===== src/rtl/ep2_frame_parser_pkg.sv =====
// ============================================================================
// Module      : ep2_frame_parser_pkg
// Description : Shared constants and state encoding for the HPSDR protocol-1
//               Rx frame parser (ep2_frame_parser and ep2_sample_unpack).
// Revision    : 1.0 - initial release
// ============================================================================
`default_nettype none

package ep2_frame_parser_pkg;

    // Frame layout: 3 sync bytes, 5 C&C bytes, then 8-byte samples
    localparam logic [7:0] SYNC_BYTE    = 8'h7F;
    localparam int         FRAME_BYTES  = 512;
    localparam int         CC_BYTES     = 5;
    localparam int         SAMPLE_BYTES = 8;

    // Parser state encoding
    localparam int STATE_W = 3;
    typedef logic [STATE_W-1:0] state_t;

    localparam state_t ST_HUNT  = 3'd0;
    localparam state_t ST_SYNC1 = 3'd1;
    localparam state_t ST_SYNC2 = 3'd2;
    localparam state_t ST_CC    = 3'd3;
    localparam state_t ST_SAMP  = 3'd4;

endpackage

`default_nettype wire


===== src/rtl/ep2_sample_unpack.sv =====
// ============================================================================
// Module      : ep2_sample_unpack
// Description : Collects the eight bytes of one sample (Lhi Llo Rhi Rlo Ihi
//               Ilo Qhi Qlo) and presents them as four 16-bit fields with a
//               one-cycle valid pulse after the final byte is accepted.
// Ports       : clk, rst          - clock, synchronous active-high reset
//               i_shift_en        - accept i_byte this cycle
//               i_clear           - restart at byte 0 (takes priority)
//               i_byte            - incoming sample byte
//               o_last_byte       - current byte position is the final one
//               o_iq_valid        - pulse: sample fields updated
//               o_audio_l/r       - audio fields
//               o_tx_i/q          - transmit I/Q fields
// Revision    : 1.0 - initial release
// ============================================================================
`default_nettype none

module ep2_sample_unpack
    import ep2_frame_parser_pkg::*;
(
    input  logic        clk,
    input  logic        rst,
    input  logic        i_shift_en,
    input  logic        i_clear,
    input  logic [7:0]  i_byte,
    output logic        o_last_byte,
    output logic        o_iq_valid,
    output logic [15:0] o_audio_l,
    output logic [15:0] o_audio_r,
    output logic [15:0] o_tx_i,
    output logic [15:0] o_tx_q
);

    localparam int                 c_IDX_W    = $clog2(SAMPLE_BYTES);
    localparam logic [c_IDX_W-1:0] c_IDX_LAST = c_IDX_W'(SAMPLE_BYTES - 1);
    localparam int                 c_SHIFT_W  = 8 * (SAMPLE_BYTES - 1);

    logic [c_IDX_W-1:0]   r_byte_idx;
    logic [c_SHIFT_W-1:0] r_shift;
    logic                 r_iq_valid;
    logic [15:0]          r_audio_l;
    logic [15:0]          r_audio_r;
    logic [15:0]          r_tx_i;
    logic [15:0]          r_tx_q;

    assign o_last_byte = (r_byte_idx == c_IDX_LAST);

    always_ff @(posedge clk) begin
        if (rst) begin
            r_byte_idx <= '0;
            r_shift    <= '0;
            r_iq_valid <= 1'b0;
            r_audio_l  <= '0;
            r_audio_r  <= '0;
            r_tx_i     <= '0;
            r_tx_q     <= '0;
        end else begin
            r_iq_valid <= 1'b0;
            if (i_clear) begin
                r_byte_idx <= '0;
            end else if (i_shift_en) begin
                if (o_last_byte) begin
                    // The first seven bytes sit in the shift register; the
                    // eighth comes straight from the input. Stale shift
                    // contents are pushed out over the next sample.
                    r_byte_idx <= '0;
                    {r_audio_l, r_audio_r, r_tx_i, r_tx_q} <= {r_shift, i_byte};
                    r_iq_valid <= 1'b1;
                end else begin
                    r_byte_idx <= r_byte_idx + 1'b1;
                    r_shift    <= {r_shift[c_SHIFT_W-9:0], i_byte};
                end
            end
        end
    end

    assign o_iq_valid = r_iq_valid;
    assign o_audio_l  = r_audio_l;
    assign o_audio_r  = r_audio_r;
    assign o_tx_i     = r_tx_i;
    assign o_tx_q     = r_tx_q;

endmodule

`default_nettype wire


===== src/rtl/ep2_frame_parser.sv =====
// ============================================================================
// Module      : ep2_frame_parser
// Description : Parses HPSDR protocol-1 512-byte frames from the Rx FIFO byte
//               stream. Hunts for three sync bytes, decodes the five C&C
//               bytes into one control word per frame, unpacks the following
//               sample bytes, and tracks sync lock plus a saturating count of
//               sync mismatches. No backpressure: output pulses must be taken.
// Ports       : rx_clk       - byte clock
//               IF_rst_i     - synchronous active-high reset
//               rx_enable_i  - byte strobe
//               rx_data_i    - frame byte
//               cc_valid_o   - pulse: cc_addr_o/cc_ptt_o/cc_data_o updated
//               cc_addr_o    - C0[7:1]
//               cc_ptt_o     - C0[0]
//               cc_data_o    - {C1,C2,C3,C4}
//               iq_valid_o   - pulse: sample fields updated
//               audio_l_o/audio_r_o/tx_i_o/tx_q_o - sample fields
//               locked_o     - frame sync held
//               sync_err_o   - saturating sync-mismatch count
// Revision    : 1.0 - initial release
// ============================================================================
`default_nettype none

module ep2_frame_parser #(
    parameter logic [7:0] SYNC_BYTE         = ep2_frame_parser_pkg::SYNC_BYTE,
    parameter int         SAMPLES_PER_FRAME = 63,
    parameter int         ERR_W             = 8
) (
    input  logic             rx_clk,
    input  logic             IF_rst_i,
    input  logic             rx_enable_i,
    input  logic [7:0]       rx_data_i,
    output logic             cc_valid_o,
    output logic [6:0]       cc_addr_o,
    output logic             cc_ptt_o,
    output logic [31:0]      cc_data_o,
    output logic             iq_valid_o,
    output logic [15:0]      audio_l_o,
    output logic [15:0]      audio_r_o,
    output logic [15:0]      tx_i_o,
    output logic [15:0]      tx_q_o,
    output logic             locked_o,
    output logic [ERR_W-1:0] sync_err_o
);

    import ep2_frame_parser_pkg::*;

    localparam int                  c_SAMP_W  = (SAMPLES_PER_FRAME > 1) ? $clog2(SAMPLES_PER_FRAME) : 1;
    localparam logic [c_SAMP_W-1:0] c_SAMP_LAST = c_SAMP_W'(SAMPLES_PER_FRAME - 1);
    localparam logic [2:0]          c_CC_LAST   = 3'(CC_BYTES - 1);

    // ------------------------------------------------------------------
    // State and datapath registers
    // ------------------------------------------------------------------
    state_t              r_state;
    state_t              w_state_nxt;
    logic [2:0]          r_cc_idx;
    logic [c_SAMP_W-1:0] r_samp_idx;
    logic [7:0]          r_c0;
    logic [7:0]          r_c1;
    logic [7:0]          r_c2;
    logic [7:0]          r_c3;
    logic                r_cc_valid;
    logic [6:0]          r_cc_addr;
    logic                r_cc_ptt;
    logic [31:0]         r_cc_data;
    logic                r_locked;
    logic [ERR_W-1:0]    r_sync_err;

    // FSM-decoded control strobes
    logic w_is_sync;
    logic w_err_inc;
    logic w_lock_clr;
    logic w_cc_idx_clr;
    logic w_cc_capture;
    logic w_cc_done;
    logic w_samp_shift;
    logic w_last_byte;

    assign w_is_sync = (rx_data_i == SYNC_BYTE);

    // ------------------------------------------------------------------
    // FSM: state register
    // ------------------------------------------------------------------
    always_ff @(posedge rx_clk) begin
        if (IF_rst_i) begin
            r_state <= ST_HUNT;
        end else begin
            r_state <= w_state_nxt;
        end
    end

    // ------------------------------------------------------------------
    // FSM: next-state logic (everything holds while rx_enable_i is low)
    // ------------------------------------------------------------------
    always_comb begin
        w_state_nxt = r_state;
        if (rx_enable_i) begin
            case (r_state)
                ST_HUNT:  if (w_is_sync) w_state_nxt = ST_SYNC1;
                ST_SYNC1: w_state_nxt = w_is_sync ? ST_SYNC2 : ST_HUNT;
                ST_SYNC2: w_state_nxt = w_is_sync ? ST_CC : ST_HUNT;
                ST_CC:    if (r_cc_idx == c_CC_LAST) w_state_nxt = ST_SAMP;
                ST_SAMP:  if (w_last_byte && (r_samp_idx == c_SAMP_LAST)) w_state_nxt = ST_HUNT;
                default:  w_state_nxt = ST_HUNT;
            endcase
        end
    end

    // ------------------------------------------------------------------
    // FSM: output decode
    // ------------------------------------------------------------------
    always_comb begin
        w_err_inc    = 1'b0;
        w_lock_clr   = 1'b0;
        w_cc_idx_clr = 1'b0;
        w_cc_capture = 1'b0;
        w_cc_done    = 1'b0;
        w_samp_shift = 1'b0;
        if (rx_enable_i) begin
            case (r_state)
                ST_HUNT: begin
                    // Only the first stray byte after losing sync is counted
                    if (!w_is_sync && r_locked) begin
                        w_err_inc  = 1'b1;
                        w_lock_clr = 1'b1;
                    end
                end
                ST_SYNC1: begin
                    if (!w_is_sync && r_locked) begin
                        w_err_inc = 1'b1;
                    end
                end
                ST_SYNC2: begin
                    // Two sync bytes already seen: a mismatch here always counts
                    if (w_is_sync) begin
                        w_cc_idx_clr = 1'b1;
                    end else begin
                        w_err_inc  = 1'b1;
                        w_lock_clr = 1'b1;
                    end
                end
                ST_CC: begin
                    w_cc_capture = 1'b1;
                    w_cc_done    = (r_cc_idx == c_CC_LAST);
                end
                ST_SAMP: begin
                    w_samp_shift = 1'b1;
                end
                default: begin
                end
            endcase
        end
    end

    // ------------------------------------------------------------------
    // C&C capture, frame counters, lock and error tracking
    // ------------------------------------------------------------------
    always_ff @(posedge rx_clk) begin
        if (IF_rst_i) begin
            r_cc_idx   <= '0;
            r_samp_idx <= '0;
            r_c0       <= '0;
            r_c1       <= '0;
            r_c2       <= '0;
            r_c3       <= '0;
            r_cc_valid <= 1'b0;
            r_cc_addr  <= '0;
            r_cc_ptt   <= 1'b0;
            r_cc_data  <= '0;
            r_locked   <= 1'b0;
            r_sync_err <= '0;
        end else begin
            r_cc_valid <= w_cc_done;

            if (w_cc_idx_clr) begin
                r_cc_idx <= '0;
            end else if (w_cc_capture) begin
                r_cc_idx <= r_cc_idx + 1'b1;
            end

            if (w_cc_capture) begin
                case (r_cc_idx)
                    3'd0:    r_c0 <= rx_data_i;
                    3'd1:    r_c1 <= rx_data_i;
                    3'd2:    r_c2 <= rx_data_i;
                    3'd3:    r_c3 <= rx_data_i;
                    default: begin
                    end
                endcase
            end

            // C4 is taken directly from the input so the whole word updates
            // on the edge that accepts it.
            if (w_cc_done) begin
                r_cc_addr <= r_c0[7:1];
                r_cc_ptt  <= r_c0[0];
                r_cc_data <= {r_c1, r_c2, r_c3, rx_data_i};
            end

            if (w_cc_done) begin
                r_samp_idx <= '0;
            end else if (w_samp_shift && w_last_byte) begin
                r_samp_idx <= r_samp_idx + 1'b1;
            end

            if (w_cc_done) begin
                r_locked <= 1'b1;
            end else if (w_lock_clr) begin
                r_locked <= 1'b0;
            end

            if (w_err_inc && (r_sync_err != {ERR_W{1'b1}})) begin
                r_sync_err <= r_sync_err + 1'b1;
            end
        end
    end

    // ------------------------------------------------------------------
    // Sample unpacker; restarted at byte 0 as each frame's C&C completes
    // ------------------------------------------------------------------
    ep2_sample_unpack u_sample_unpack (
        .clk         (rx_clk),
        .rst         (IF_rst_i),
        .i_shift_en  (w_samp_shift),
        .i_clear     (w_cc_done),
        .i_byte      (rx_data_i),
        .o_last_byte (w_last_byte),
        .o_iq_valid  (iq_valid_o),
        .o_audio_l   (audio_l_o),
        .o_audio_r   (audio_r_o),
        .o_tx_i      (tx_i_o),
        .o_tx_q      (tx_q_o)
    );

    assign cc_valid_o = r_cc_valid;
    assign cc_addr_o  = r_cc_addr;
    assign cc_ptt_o   = r_cc_ptt;
    assign cc_data_o  = r_cc_data;
    assign locked_o   = r_locked;
    assign sync_err_o = r_sync_err;

endmodule

`default_nettype wire


===== config.mk =====
export PLATFORM = ihp-sg13g2
export DESIGN_NAME = ep2_frame_parser
export DESIGN_NICKNAME = d
export VERILOG_FILES = /design/src/rtl/ep2_frame_parser_pkg.sv /design/src/rtl/ep2_sample_unpack.sv /design/src/rtl/ep2_frame_parser.sv
export SDC_FILE = /design/constraint.sdc
export NUM_CORES = 1
export LEC_CHECK = 0
export ABC_AREA = 1
export BUFFER_PORTS_ARGS = -buffer_cell sg13g2_buf_1
export CORE_MARGIN = 22
export CORE_UTILIZATION = 55
export DETAILED_ROUTE_END_ITERATION = 10
export PLACE_DENSITY = 0.87
export SLEW_MARGIN = 15
export SYNTH_ARGS = -nofsm -noshare
export SYNTH_HDL_FRONTEND = slang
export SYNTH_SLANG_ARGS = --single-unit

===== constraint.sdc =====
create_clock -name rx_clk -period 1.52 [get_ports rx_clk]
set_input_delay 0.076 -clock rx_clk [delete_from_list [all_inputs] [get_ports rx_clk]]
set_output_delay 0.076 -clock rx_clk [all_outputs]
set_load 0.005 [all_outputs]

==> run_results.csv, run 1 <==
group,metric,value,unit
die,die_y,218,um
die,num_tap_cells,0,
worst_setup_path,r2r_start,"r_state[1]",
pwr,pwr-share-comb,1.7,%
timing,max_freq,711,MHz
timing,slew_viol_final,0,
timing,setup_ws,114,ps
placed_design,gp_congestion,0.537,
clocking,htreeDepth,2,
timing,clock_skew,8.22,ps
layout,final_common_cell,"buf_1",
placed_design,dp_hpwl,24800,um
clocking,clkTransAtPathRegs,30,ps
worst_setup_path,critPathLaunchType,"flip-flop",
global_routing,grt_max_degree,9,
timing,relSlewSlack,88.5,%
detailed_routing,vias_per_cell,5.42,
worst_setup_path,rr_endpoint,"r_c3[0]",
detailed_routing,route.vias.total,7276,
min_path,min_from,"rx_data_i[7]",
die,start_util,56.5,%
synth,ys.warnings.count,1,
placed_design,placedCellCount,1304,
global_routing,overflow,0,
timing,hold_violations,0,
worst_setup_path,crit_path_end_kind,"flip-flop",
synth,synth_seq_area_share,64.0,%
die,io_pins,126,
worst_setup_path,reg2reg_depth,9,
pwr,p_sw_share,14.1,%
synth,ys_types,27,
worst_setup_path,crit_end,"r_c3[0]",
worst_setup_path,cp-startpoint,"r_state[1]",
die,coreArea,29600,um^2
min_path,hold_path.class,"in -> reg",
worst_setup_path,path_max_fanout,7,
clocking,cts_sinks,218,
detailed_routing,firstDrtPassIters,4,
layout,antenna_cells,0,
die,dieArea,47600,um^2
timing,tightest_slew,289,ps
global_routing,grt_pass1_wl,49400,um
timing,drv_fanout,0,
layout,drive_gt1_share,4.69,%
timing,finalCritPeriodShare,92.5,%
worst_setup_path,critPathArrivalTime,1580,ps
die,die_x,218,um
timing,tns,0,ps
die,row_count,45,
clocking,cts_tree,"done",
clocking,cts_root_buffer,"buf_8",
pwr,finalPower,0.0126,W
pwr,vdd_drop_max,7.29,mV
pwr,pwr-share-clk,36.5,%
layout,nNetsFinal,1355,
clocking,numCtsBuffers,33,
synth,yosys_register_bits,218,
synth,syn_area_per_cell,17.9,um^2
timing,setup_viol,0,
detailed_routing,drtAntennaViolNets,0,
pwr,power.density,607,nW/um^2
detailed_routing,drt-total-wl,31900,um
timing,rsz0062_at_grt,"false",
layout,final_cell_count_no_fill,1343,
pwr,p_int,0.0108,W
run_status,status,"finished clean",
pwr,sequentialPowerShare,61.8,%
placed_design,post-place-ws,153,ps
clocking,clkLatencyLatePin,300,ps
layout,syn_to_final_growth,24.1,%
pwr,switching_power,0.00177,W
placed_design,port_buffers,125,
timing,layout_min_cycle_time,1410,ps
synth,netlist_instances,931,
global_routing,grt_pass1_vias,7239,
flow_run,maxCapViolCount,0,
synth,synth_area,16700,um^2
pwr,leakagePower,679,nW
layout,final_core_util,70.1,%
detailed_routing,drt-initial-drc-count,411,
worst_setup_path,rrSetupSlack,110,ps
global_routing,antenna_found_initial,0,
detailed_routing,wl_per_cell,23.8,um
global_routing,track_usage,8.88,%
detailed_routing,drc,0,
worst_setup_path,worst_ep_required_time,1700,ps
clocking,cts_buffer_depth,3,
worst_setup_path,crit_type,"reg -> reg",
layout,layout_common_cells,"buf_1, dfrbpq_1, tiehi",
-- per-layer routing --
| metal | up-vias | track usage (%) | wire, um |
|---|---|---|---|
| Metal1 | 3883 | - | - |
| Metal3 | 149 | 12.9 | 13100 |
| Metal4 | 4 | 0.186 | 774 |
| Metal5 | - | 0 | 42 |
| Metal2 | 3240 | 23.7 | 18000 |
-- how the worst min path moves through the flow --
stage          slack (ps)                        end  cells past startpoint
2_1_floorplan         230                 cc_valid_o                      0
3_3_place_gp          280              cc_data_o[12]                      2
3_5_place_dp          280              cc_data_o[11]                      2
4_1_cts                 4  u_sample_unpack.o_tx_q[7]                      3
5_1_grt                20  u_sample_unpack.o_tx_q[7]                      3
6_report               10  u_sample_unpack.o_tx_q[7]                      3
-- critical path, stage by stage, from the launching register on --
cell and delay (ps):
dfrbpq_1 250, nand2_2 80, inv_2 40, nand2_2 50, nor2_2 140, nand3_1 170
nand2b_1 170, buf_2 150, o21ai_1 160, a21oi_1 70
-- power by group through the flow --
stage | Sequential (W) | Clock (W) | Combinational, W
global route | 0.00777 | 0.00483 | 0.000248
finish | 0.00777 | 0.00458 | 0.000217
detailed placement | 0.00784 | 0 | 0.000196
floorplan | 0.00784 | 0 | 0.000152
CTS | 0.00777 | 0.00461 | 0.000201
global placement | 0.00784 | 0 | 0.000192
-- kinds of logic (layout without fill, tap and decap cells) --
family	after synthesis	after routing	synth area share [%]
AO/OA/AOI/OAI	366	366	19.9
XOR/XNOR	6	6	0.522
buffers and inverters	198	393	8.65
flip-flops	218	218	64.0
other	1	218	0.0435
AND/OR/NAND/NOR	142	142	6.87
-- registers in the layout, indices dropped and copies added, names as in the netlist, 7 cells and up --
name                       count
u_sample_unpack.r_shift       56
r_c0                           8
sync_err_o                     8
cc_data_o                     32
r_c3                           8
r_c2                           8
u_sample_unpack.o_audio_r     16
r_c1                           8
cc_addr_o                      7
u_sample_unpack.o_tx_i        16
u_sample_unpack.o_tx_q        16
u_sample_unpack.o_audio_l     16
-- cells in the mapped netlist --
cell type / n / share of area, %
tiehi: 1 / 0.043
nand2_2: 3 / 0.20
inv_1: 120 / 3.9
nor2_2: 2 / 0.13
a21o_1: 1 / 0.076
buf_4: 12 / 1.0
inv_2: 3 / 0.13
nand3_1: 10 / 0.54
nor2_1: 25 / 1.1
buf_1: 20 / 0.87
nor3_2: 1 / 0.098
nor2b_1: 3 / 0.16
nand4_1: 7 / 0.46
nand2b_2: 1 / 0.087
inv_4: 1 / 0.065
nor3_1: 13 / 0.71
and3_1: 1 / 0.076
a21oi_1: 166 / 9.0
dfrbpq_1: 218 / 64
o21ai_1: 198 / 11
buf_8: 4 / 0.57
nand2b_1: 2 / 0.11
a21oi_2: 1 / 0.087
xnor2_1: 5 / 0.43
buf_2: 38 / 2.1
xor2_1: 1 / 0.087
nand2_1: 74 / 3.2
-- layout make-up --
| cell class | count | area [um^2] |
|---|---|---|
| clock buffer | 34 | 1430 |
| fill | 1312 | 8830 |
| inverter | 124 | 686 |
| multi-input combinational | 514 | 4570 |
| sequential | 218 | 10700 |
| tie | 218 | 1580 |
| timing repair buffer | 235 | 1770 |
-- stage by stage --
step           hold WS (ps)  cell area (um^2)
4_1_cts                4.03             20700
5_1_grt                20.0             20700
2_1_floorplan           231             18300
3_5_place_dp            280             19200
3_3_place_gp            277             19200
6_report               9.99             20700
-- repair_timing --
item	in CTS	in global routing
endpoints found under the setup margin	0	8
hold buffers	1	0
hold endpoints to repair	1	0
gates resized for setup	0	3
setup buffers	0	4
Note: power is estimated with default switching activity, not from simulation.
==> run 2: changes to the inputs <==
Settings changed: CELL_PAD_IN_SITES_DETAIL_PLACEMENT set to 0, CELL_PAD_IN_SITES_GLOBAL_PLACEMENT set to 2, CORE_UTILIZATION 55 to 35, PLACE_DENSITY 0.87 to 0.82.
==> run 2 against run 1 <==
Net effect:
- sequential power about the same
- clock-buffer cell count is the same
- non-clock buffer count rose by 12
- wire length is 0.72% lower
- first-iteration DRC count decreased by 37%
- utilization is 26 points lower
- via count fell by 5.3%
- final cell count is 0.89% higher
- sequential share of layout area decreased by 0.54 points
- clock skew decreased by 1.3 ps
- register-to-register slack better by 40 ps
- critical endpoint is now u_sample_unpack.r_shift[27]
==> run_results.csv, run 2 (synthesis gave the netlist of run 1 again) <==
group,metric,value,unit
timing,rsz0062_at_grt,"false",
pwr,leakagePower,1720,nW
layout,drive_gt1_share,5.54,%
clocking,cts_sinks,218,
clocking,cts_buffer_depth,3,
timing,finalCritPeriodShare,89.7,%
pwr,power.density,604,nW/um^2
min_path,min_from,"rx_data_i[7]",
die,die_x,262,um
timing,drv_fanout,0,
min_path,hold_path_end,"u_sample_unpack.o_tx_q[7]",
detailed_routing,vias_per_cell,5.09,
worst_setup_path,r2r_start,"r_state[2]",
worst_setup_path,crit_path_end_kind,"flip-flop",
worst_setup_path,rr_endpoint,"u_sample_unpack.r_shift[27]",
global_routing,track_usage,6.07,%
global_routing,grt_pass1_wl,49000,um
layout,antenna_cells,0,
clocking,htreeDepth,2,
layout,largest_reg_flops,56,
timing,layout_min_cycle_time,1360,ps
worst_setup_path,crit_type,"reg -> reg",
layout,layout_common_cells,"dfrbpq_1, tiehi, buf_1",
worst_setup_path,critPathLaunchType,"flip-flop",
global_routing,grt_pass1_vias,7341,
clocking,cts_root_buffer,"buf_8",
placed_design,port_buffers,125,
layout,nNetsFinal,1367,
timing,setup_viol,0,
die,start_util,35.6,%
pwr,vdd_drop_max,11.2,mV
worst_setup_path,worst_ep_required_time,1700,ps
detailed_routing,drt-initial-drc-count,257,
detailed_routing,firstDrtPassIters,4,
worst_setup_path,reg2reg_depth,10,
clocking,cts_resized,0,
global_routing,antenna_found_initial,0,
detailed_routing,drtAntennaViolNets,0,
worst_setup_path,max_stage_delay,210,ps
layout,syn_to_final_growth,25.5,%
min_path,hold_path.class,"in -> reg",
placed_design,gp_congestion,0.523,
detailed_routing,wl_per_cell,23.4,um
run_status,status,"finished clean",
layout,top_register,"u_sample_unpack.r_shift",
detailed_routing,drc,0,
die,die_y,262,um
timing,tns,0,ps
detailed_routing,drt-total-wl,31700,um
clocking,numCtsBuffers,33,
worst_setup_path,path_max_fanout,8,
timing,max_freq,733,MHz
die,dieArea,68900,um^2
timing,fin_hold_ws,18.3,ps
worst_setup_path,critPathArrivalTime,1540,ps
min_path,hold_path_depth,3,
clocking,cts_tree,"done",
worst_setup_path,rrSetupSlack,160,ps
die,row_count,57,
clocking,cts_hold_buf,1,
die,io_pins,126,
global_routing,overflow,0,
clocking,clkLatencyLatePin,300,ps
clocking,post-cts-setup-buffer-count,0,
timing,hold_violations,0,
clocking,clkTransAtPathRegs,30,ps
detailed_routing,route.vias.total,6894,
placed_design,dp_hpwl,24700,um
timing,relSlewSlack,86.6,%
die,coreArea,47000,um^2
flow_run,maxCapViolCount,0,
timing,tightest_slew,336,ps
worst_setup_path,slowest_stage,"dfrbpq_1",
timing,slew_viol_final,0,
worst_setup_path,cp_cell_sequence,"inv_4 > nor3_1 > nand2_1 > inv_1 > nand2_1 > buf_4 > buf_4 > buf_1 > o21ai_1 > a21oi_1",
global_routing,grt_max_degree,9,
die,num_tap_cells,0,
timing,clock_skew,6.93,ps
==> run 2: cell types whose count changed in the layout (fill, tap and decap cells not counted), moves of 2 or more <==
cell / change
buf_2: +2
buf_8: +6
buf_4: +6
buf_1: -2
==> run 2: layer usage <==
metal	global-route usage (%)	wire, um
Metal4	0	130
Metal2	15.0	17500
Metal3	9.78	14000
Metal5	0	0
==> run 2: worst max path at each step <==
stage	from	end	slack (ps)	cells after the start
3_5_place_dp	r_state[2]	u_sample_unpack.r_shift[44]	140	9
6_report	r_state[2]	u_sample_unpack.r_shift[27]	160	10
3_3_place_gp	r_state[2]	u_sample_unpack.r_shift[44]	80	9
2_1_floorplan	r_state[1]	r_c3[7]	420	10
4_1_cts	r_state[2]	u_sample_unpack.r_shift[27]	140	10
5_1_grt	r_state[1]	u_sample_unpack.r_shift[27]	0.6	9
==> run 2: worst max-delay path, delay by kind of cell, from the launching register on <==
family	cells	cell delay [ps]
buffers and inverters	5	480
and+or+nand+nor	3	360
DFF	1	210
AOI/OAI and AO/OA	2	190
==> run 2: area by class of cell <==
cell class / count / area, um^2
multi-input cells: 514 / 4560
inverters: 124 / 686
repair buffers: 247 / 2000
fillers: 2861 / 26000
tie cells: 218 / 1580
flip-flops and latches: 218 / 10700
clock buffers: 34 / 1430
==> run 2: stage by stage <==
step	cells	worst slack, ps	cell area [um^2]	utilization [%]	total power, W
after floorplan	1148	421	18300	-	0.00799
after global placement	1320	77.1	19500	41.5	0.00806
after detailed placement	1320	140	19500	41.5	0.00806
after CTS	1355	135	20900	44.6	0.0127
after global routing	1355	0.563	20900	44.6	0.0130
final	1355	156	20900	44.6	0.0127
==> run 2: power breakdown <==
group	total, W	internal, W	switching [W]
Clock	0.00465	0.00300	0.00165
Combinational	0.000236	0.0000576	0.000178
Sequential	0.00777	0.00777	0.0000000982
==> run 3: changes to the inputs <==
Settings changed: CORE_ASPECT_RATIO set to 1.2.
==> run 3 against run 2 <==
Net effect:
- critical path depth increased by 1
- die area grew 0.12%
- clock power hardly changed
- non-clock buffer count fell by 6
- largest power group unchanged
- utilization decreased by 0.84 points
==> run_results.csv, run 3 (synthesis gave the netlist of run 1 again) <==
group,metric,value,unit
layout,nNetsFinal,1361,
clocking,cts_sinks,218,
timing,tns,0,ps
timing,relSlewSlack,89.7,%
worst_setup_path,slowest_stage,"dfrbpq_1",
min_path,min_from,"rx_data_i[7]",
die,row_count,63,
flow_run,maxCapViolCount,0,
timing,max_freq,740,MHz
layout,largest_reg_flops,56,
die,die_y,283,um
worst_setup_path,crit_path_end_kind,"flip-flop",
layout,top_register,"u_sample_unpack.r_shift",
min_path,hold_path_end,"u_sample_unpack.o_tx_q[7]",
detailed_routing,drtAntennaViolNets,0,
clocking,htreeDepth,2,
min_path,hold_path_depth,3,
layout,drive_gt1_share,4.52,%
detailed_routing,vias_per_cell,5.07,
detailed_routing,drt-total-wl,31000,um
timing,layout_min_cycle_time,1350,ps
die,coreArea,47400,um^2
worst_setup_path,critPathTopFamily,"simple AND/OR/NAND/NOR gates",
detailed_routing,drc,0,
layout,layout_common_cells,"buf_1, dfrbpq_1, tiehi",
die,dieArea,68900,um^2
global_routing,grt_max_degree,9,
timing,setup_viol,0,
placed_design,port_buffers,125,
layout,syn_to_final_growth,24.4,%
worst_setup_path,rrSetupSlack,170,ps
die,start_util,35.2,%
detailed_routing,firstDrtPassIters,4,
timing,rsz0062_at_grt,"false",
clocking,clkTransAtPathRegs,30,ps
layout,multi_input_area,4560,um^2
worst_setup_path,crit_type,"reg -> reg",
clocking,cts_buffer_depth,3,
worst_setup_path,r2r_start,"r_state[1]",
timing,finalCritPeriodShare,88.9,%
global_routing,overflow,0,
timing,clock_skew,8.05,ps
placed_design,gp_congestion,0.499,
layout,seqCellArea,10700,um^2
timing,drv_fanout,0,
pwr,vdd_drop_max,10.4,mV
global_routing,grt_pass1_vias,7091,
worst_setup_path,critPathArrivalTime,1530,ps
timing,slew_viol_final,0,
detailed_routing,drt-initial-drc-count,257,
pwr,power.density,608,nW/um^2
worst_setup_path,critPathLaunchType,"flip-flop",
die,die_x,243,um
die,num_tap_cells,0,
clocking,cts_root_buffer,"buf_8",
run_status,status,"finished clean",
layout,fillCellCount,2885,
global_routing,track_usage,5.96,%
timing,fin_hold_ws,18.0,ps
min_path,hold_path.class,"in -> reg",
layout,final_common_cell,"buf_1",
worst_setup_path,crit_buf_inv,4,
clocking,cts_hold_buf,0,
clocking,cts_tree,"done",
worst_setup_path,reg2reg_depth,11,
worst_setup_path,rr_endpoint,"cc_data_o[11]",
timing,hold_violations,0,
global_routing,grt_pass1_wl,47800,um
pwr,leakagePower,1760,nW
placed_design,post-place-ws,169,ps
worst_setup_path,max_stage_delay,230,ps
clocking,clkLatencyLatePin,300,ps
timing,tightest_slew,259,ps
worst_setup_path,path_max_fanout,8,
placed_design,dp_hpwl,24300,um
layout,antenna_cells,0,
worst_setup_path,cp_cell_sequence,"nand2_2 > inv_2 > nand2_2 > nor2_2 > nand2_1 > inv_1 > nor2_1 > buf_1 > buf_1 > nand2_1 > o21ai_1",
clocking,numCtsBuffers,33,
detailed_routing,route.vias.total,6844,
layout,final_core_util,43.8,%
clocking,post-cts-setup-buffer-count,0,
detailed_routing,wl_per_cell,23.0,um
worst_setup_path,worst_ep_required_time,1700,ps
timing,setup_ws,169,ps
global_routing,antenna_found_initial,0,
die,io_pins,126,
==> run 3: cell types whose count changed in the layout (fill, tap and decap cells not counted), sizes merged <==
cell and delta:
buf -5, dlygate4sd3 -1
==> run 3: worst register-to-register path: stages, from the launching register on <==
cell	delay [ps]
dfrbpq_1	230
nand2_2	70
inv_2	40
nand2_2	50
nor2_2	130
nand2_1	130
inv_1	50
nor2_1	40
buf_1	180
buf_1	190
nand2_1	70
o21ai_1	40
==> run 3: area by class of cell <==
| cell class | instances | share of cell area (%) |
|---|---|---|
| flip-flops and latches | 218 | 51.4 |
| multi-input cells | 514 | 22.0 |
| repair buffers | 241 | 8.75 |
| tie cells | 218 | 7.62 |
| clock buffers | 34 | 6.90 |
| inverters | 124 | 3.30 |
==> run 3: how the worst max path moves through the flow <==
stage	start	end	slack, ps	cells past startpoint
global route	r_state[2]	u_sample_unpack.o_audio_r[11]	3	9
global placement	r_state[2]	u_sample_unpack.r_shift[3]	140	10
finish	r_state[1]	cc_data_o[11]	170	11
detailed placement	r_state[1]	cc_data_o[18]	170	11
CTS	r_state[1]	cc_data_o[9]	160	11
floorplan	r_state[1]	r_c3[7]	420	10
==> run 3: stage by stage <==
stage,power [W],instances,instance area [um^2]
4_1_cts,0.0127,1349,20800
6_report,0.0126,1349,20800
3_3_place_gp,0.00804,1315,19300
3_5_place_dp,0.00804,1315,19300
5_1_grt,0.0129,1349,20800
2_1_floorplan,0.00799,1148,18300
==> run 3: power breakdown <==
part,internal [W],switching (W)
combinational,0.0000384,0.000171
clock,0.00300,0.00165
sequential,0.00777,0.0000000998
total,0.0108,0.00182
==> run 3: timing repair <==
| action | in CTS | in global routing |
|---|---|---|
| endpoints found under the setup margin | 0 | 1 |
| endpoints found under the hold margin | 0 | 0 |
| resized for setup | 0 | 1 |
==> run 3: per-layer routing <==
metal	part of all wire, %	track usage (%)	vias up	wire, um
Metal3	43	9.48	63	13400
Metal2	55	14.9	2902	17200
Metal1	-	-	3879	-
Metal4	1.3	0	0	394
Metal5	0	0	-	0
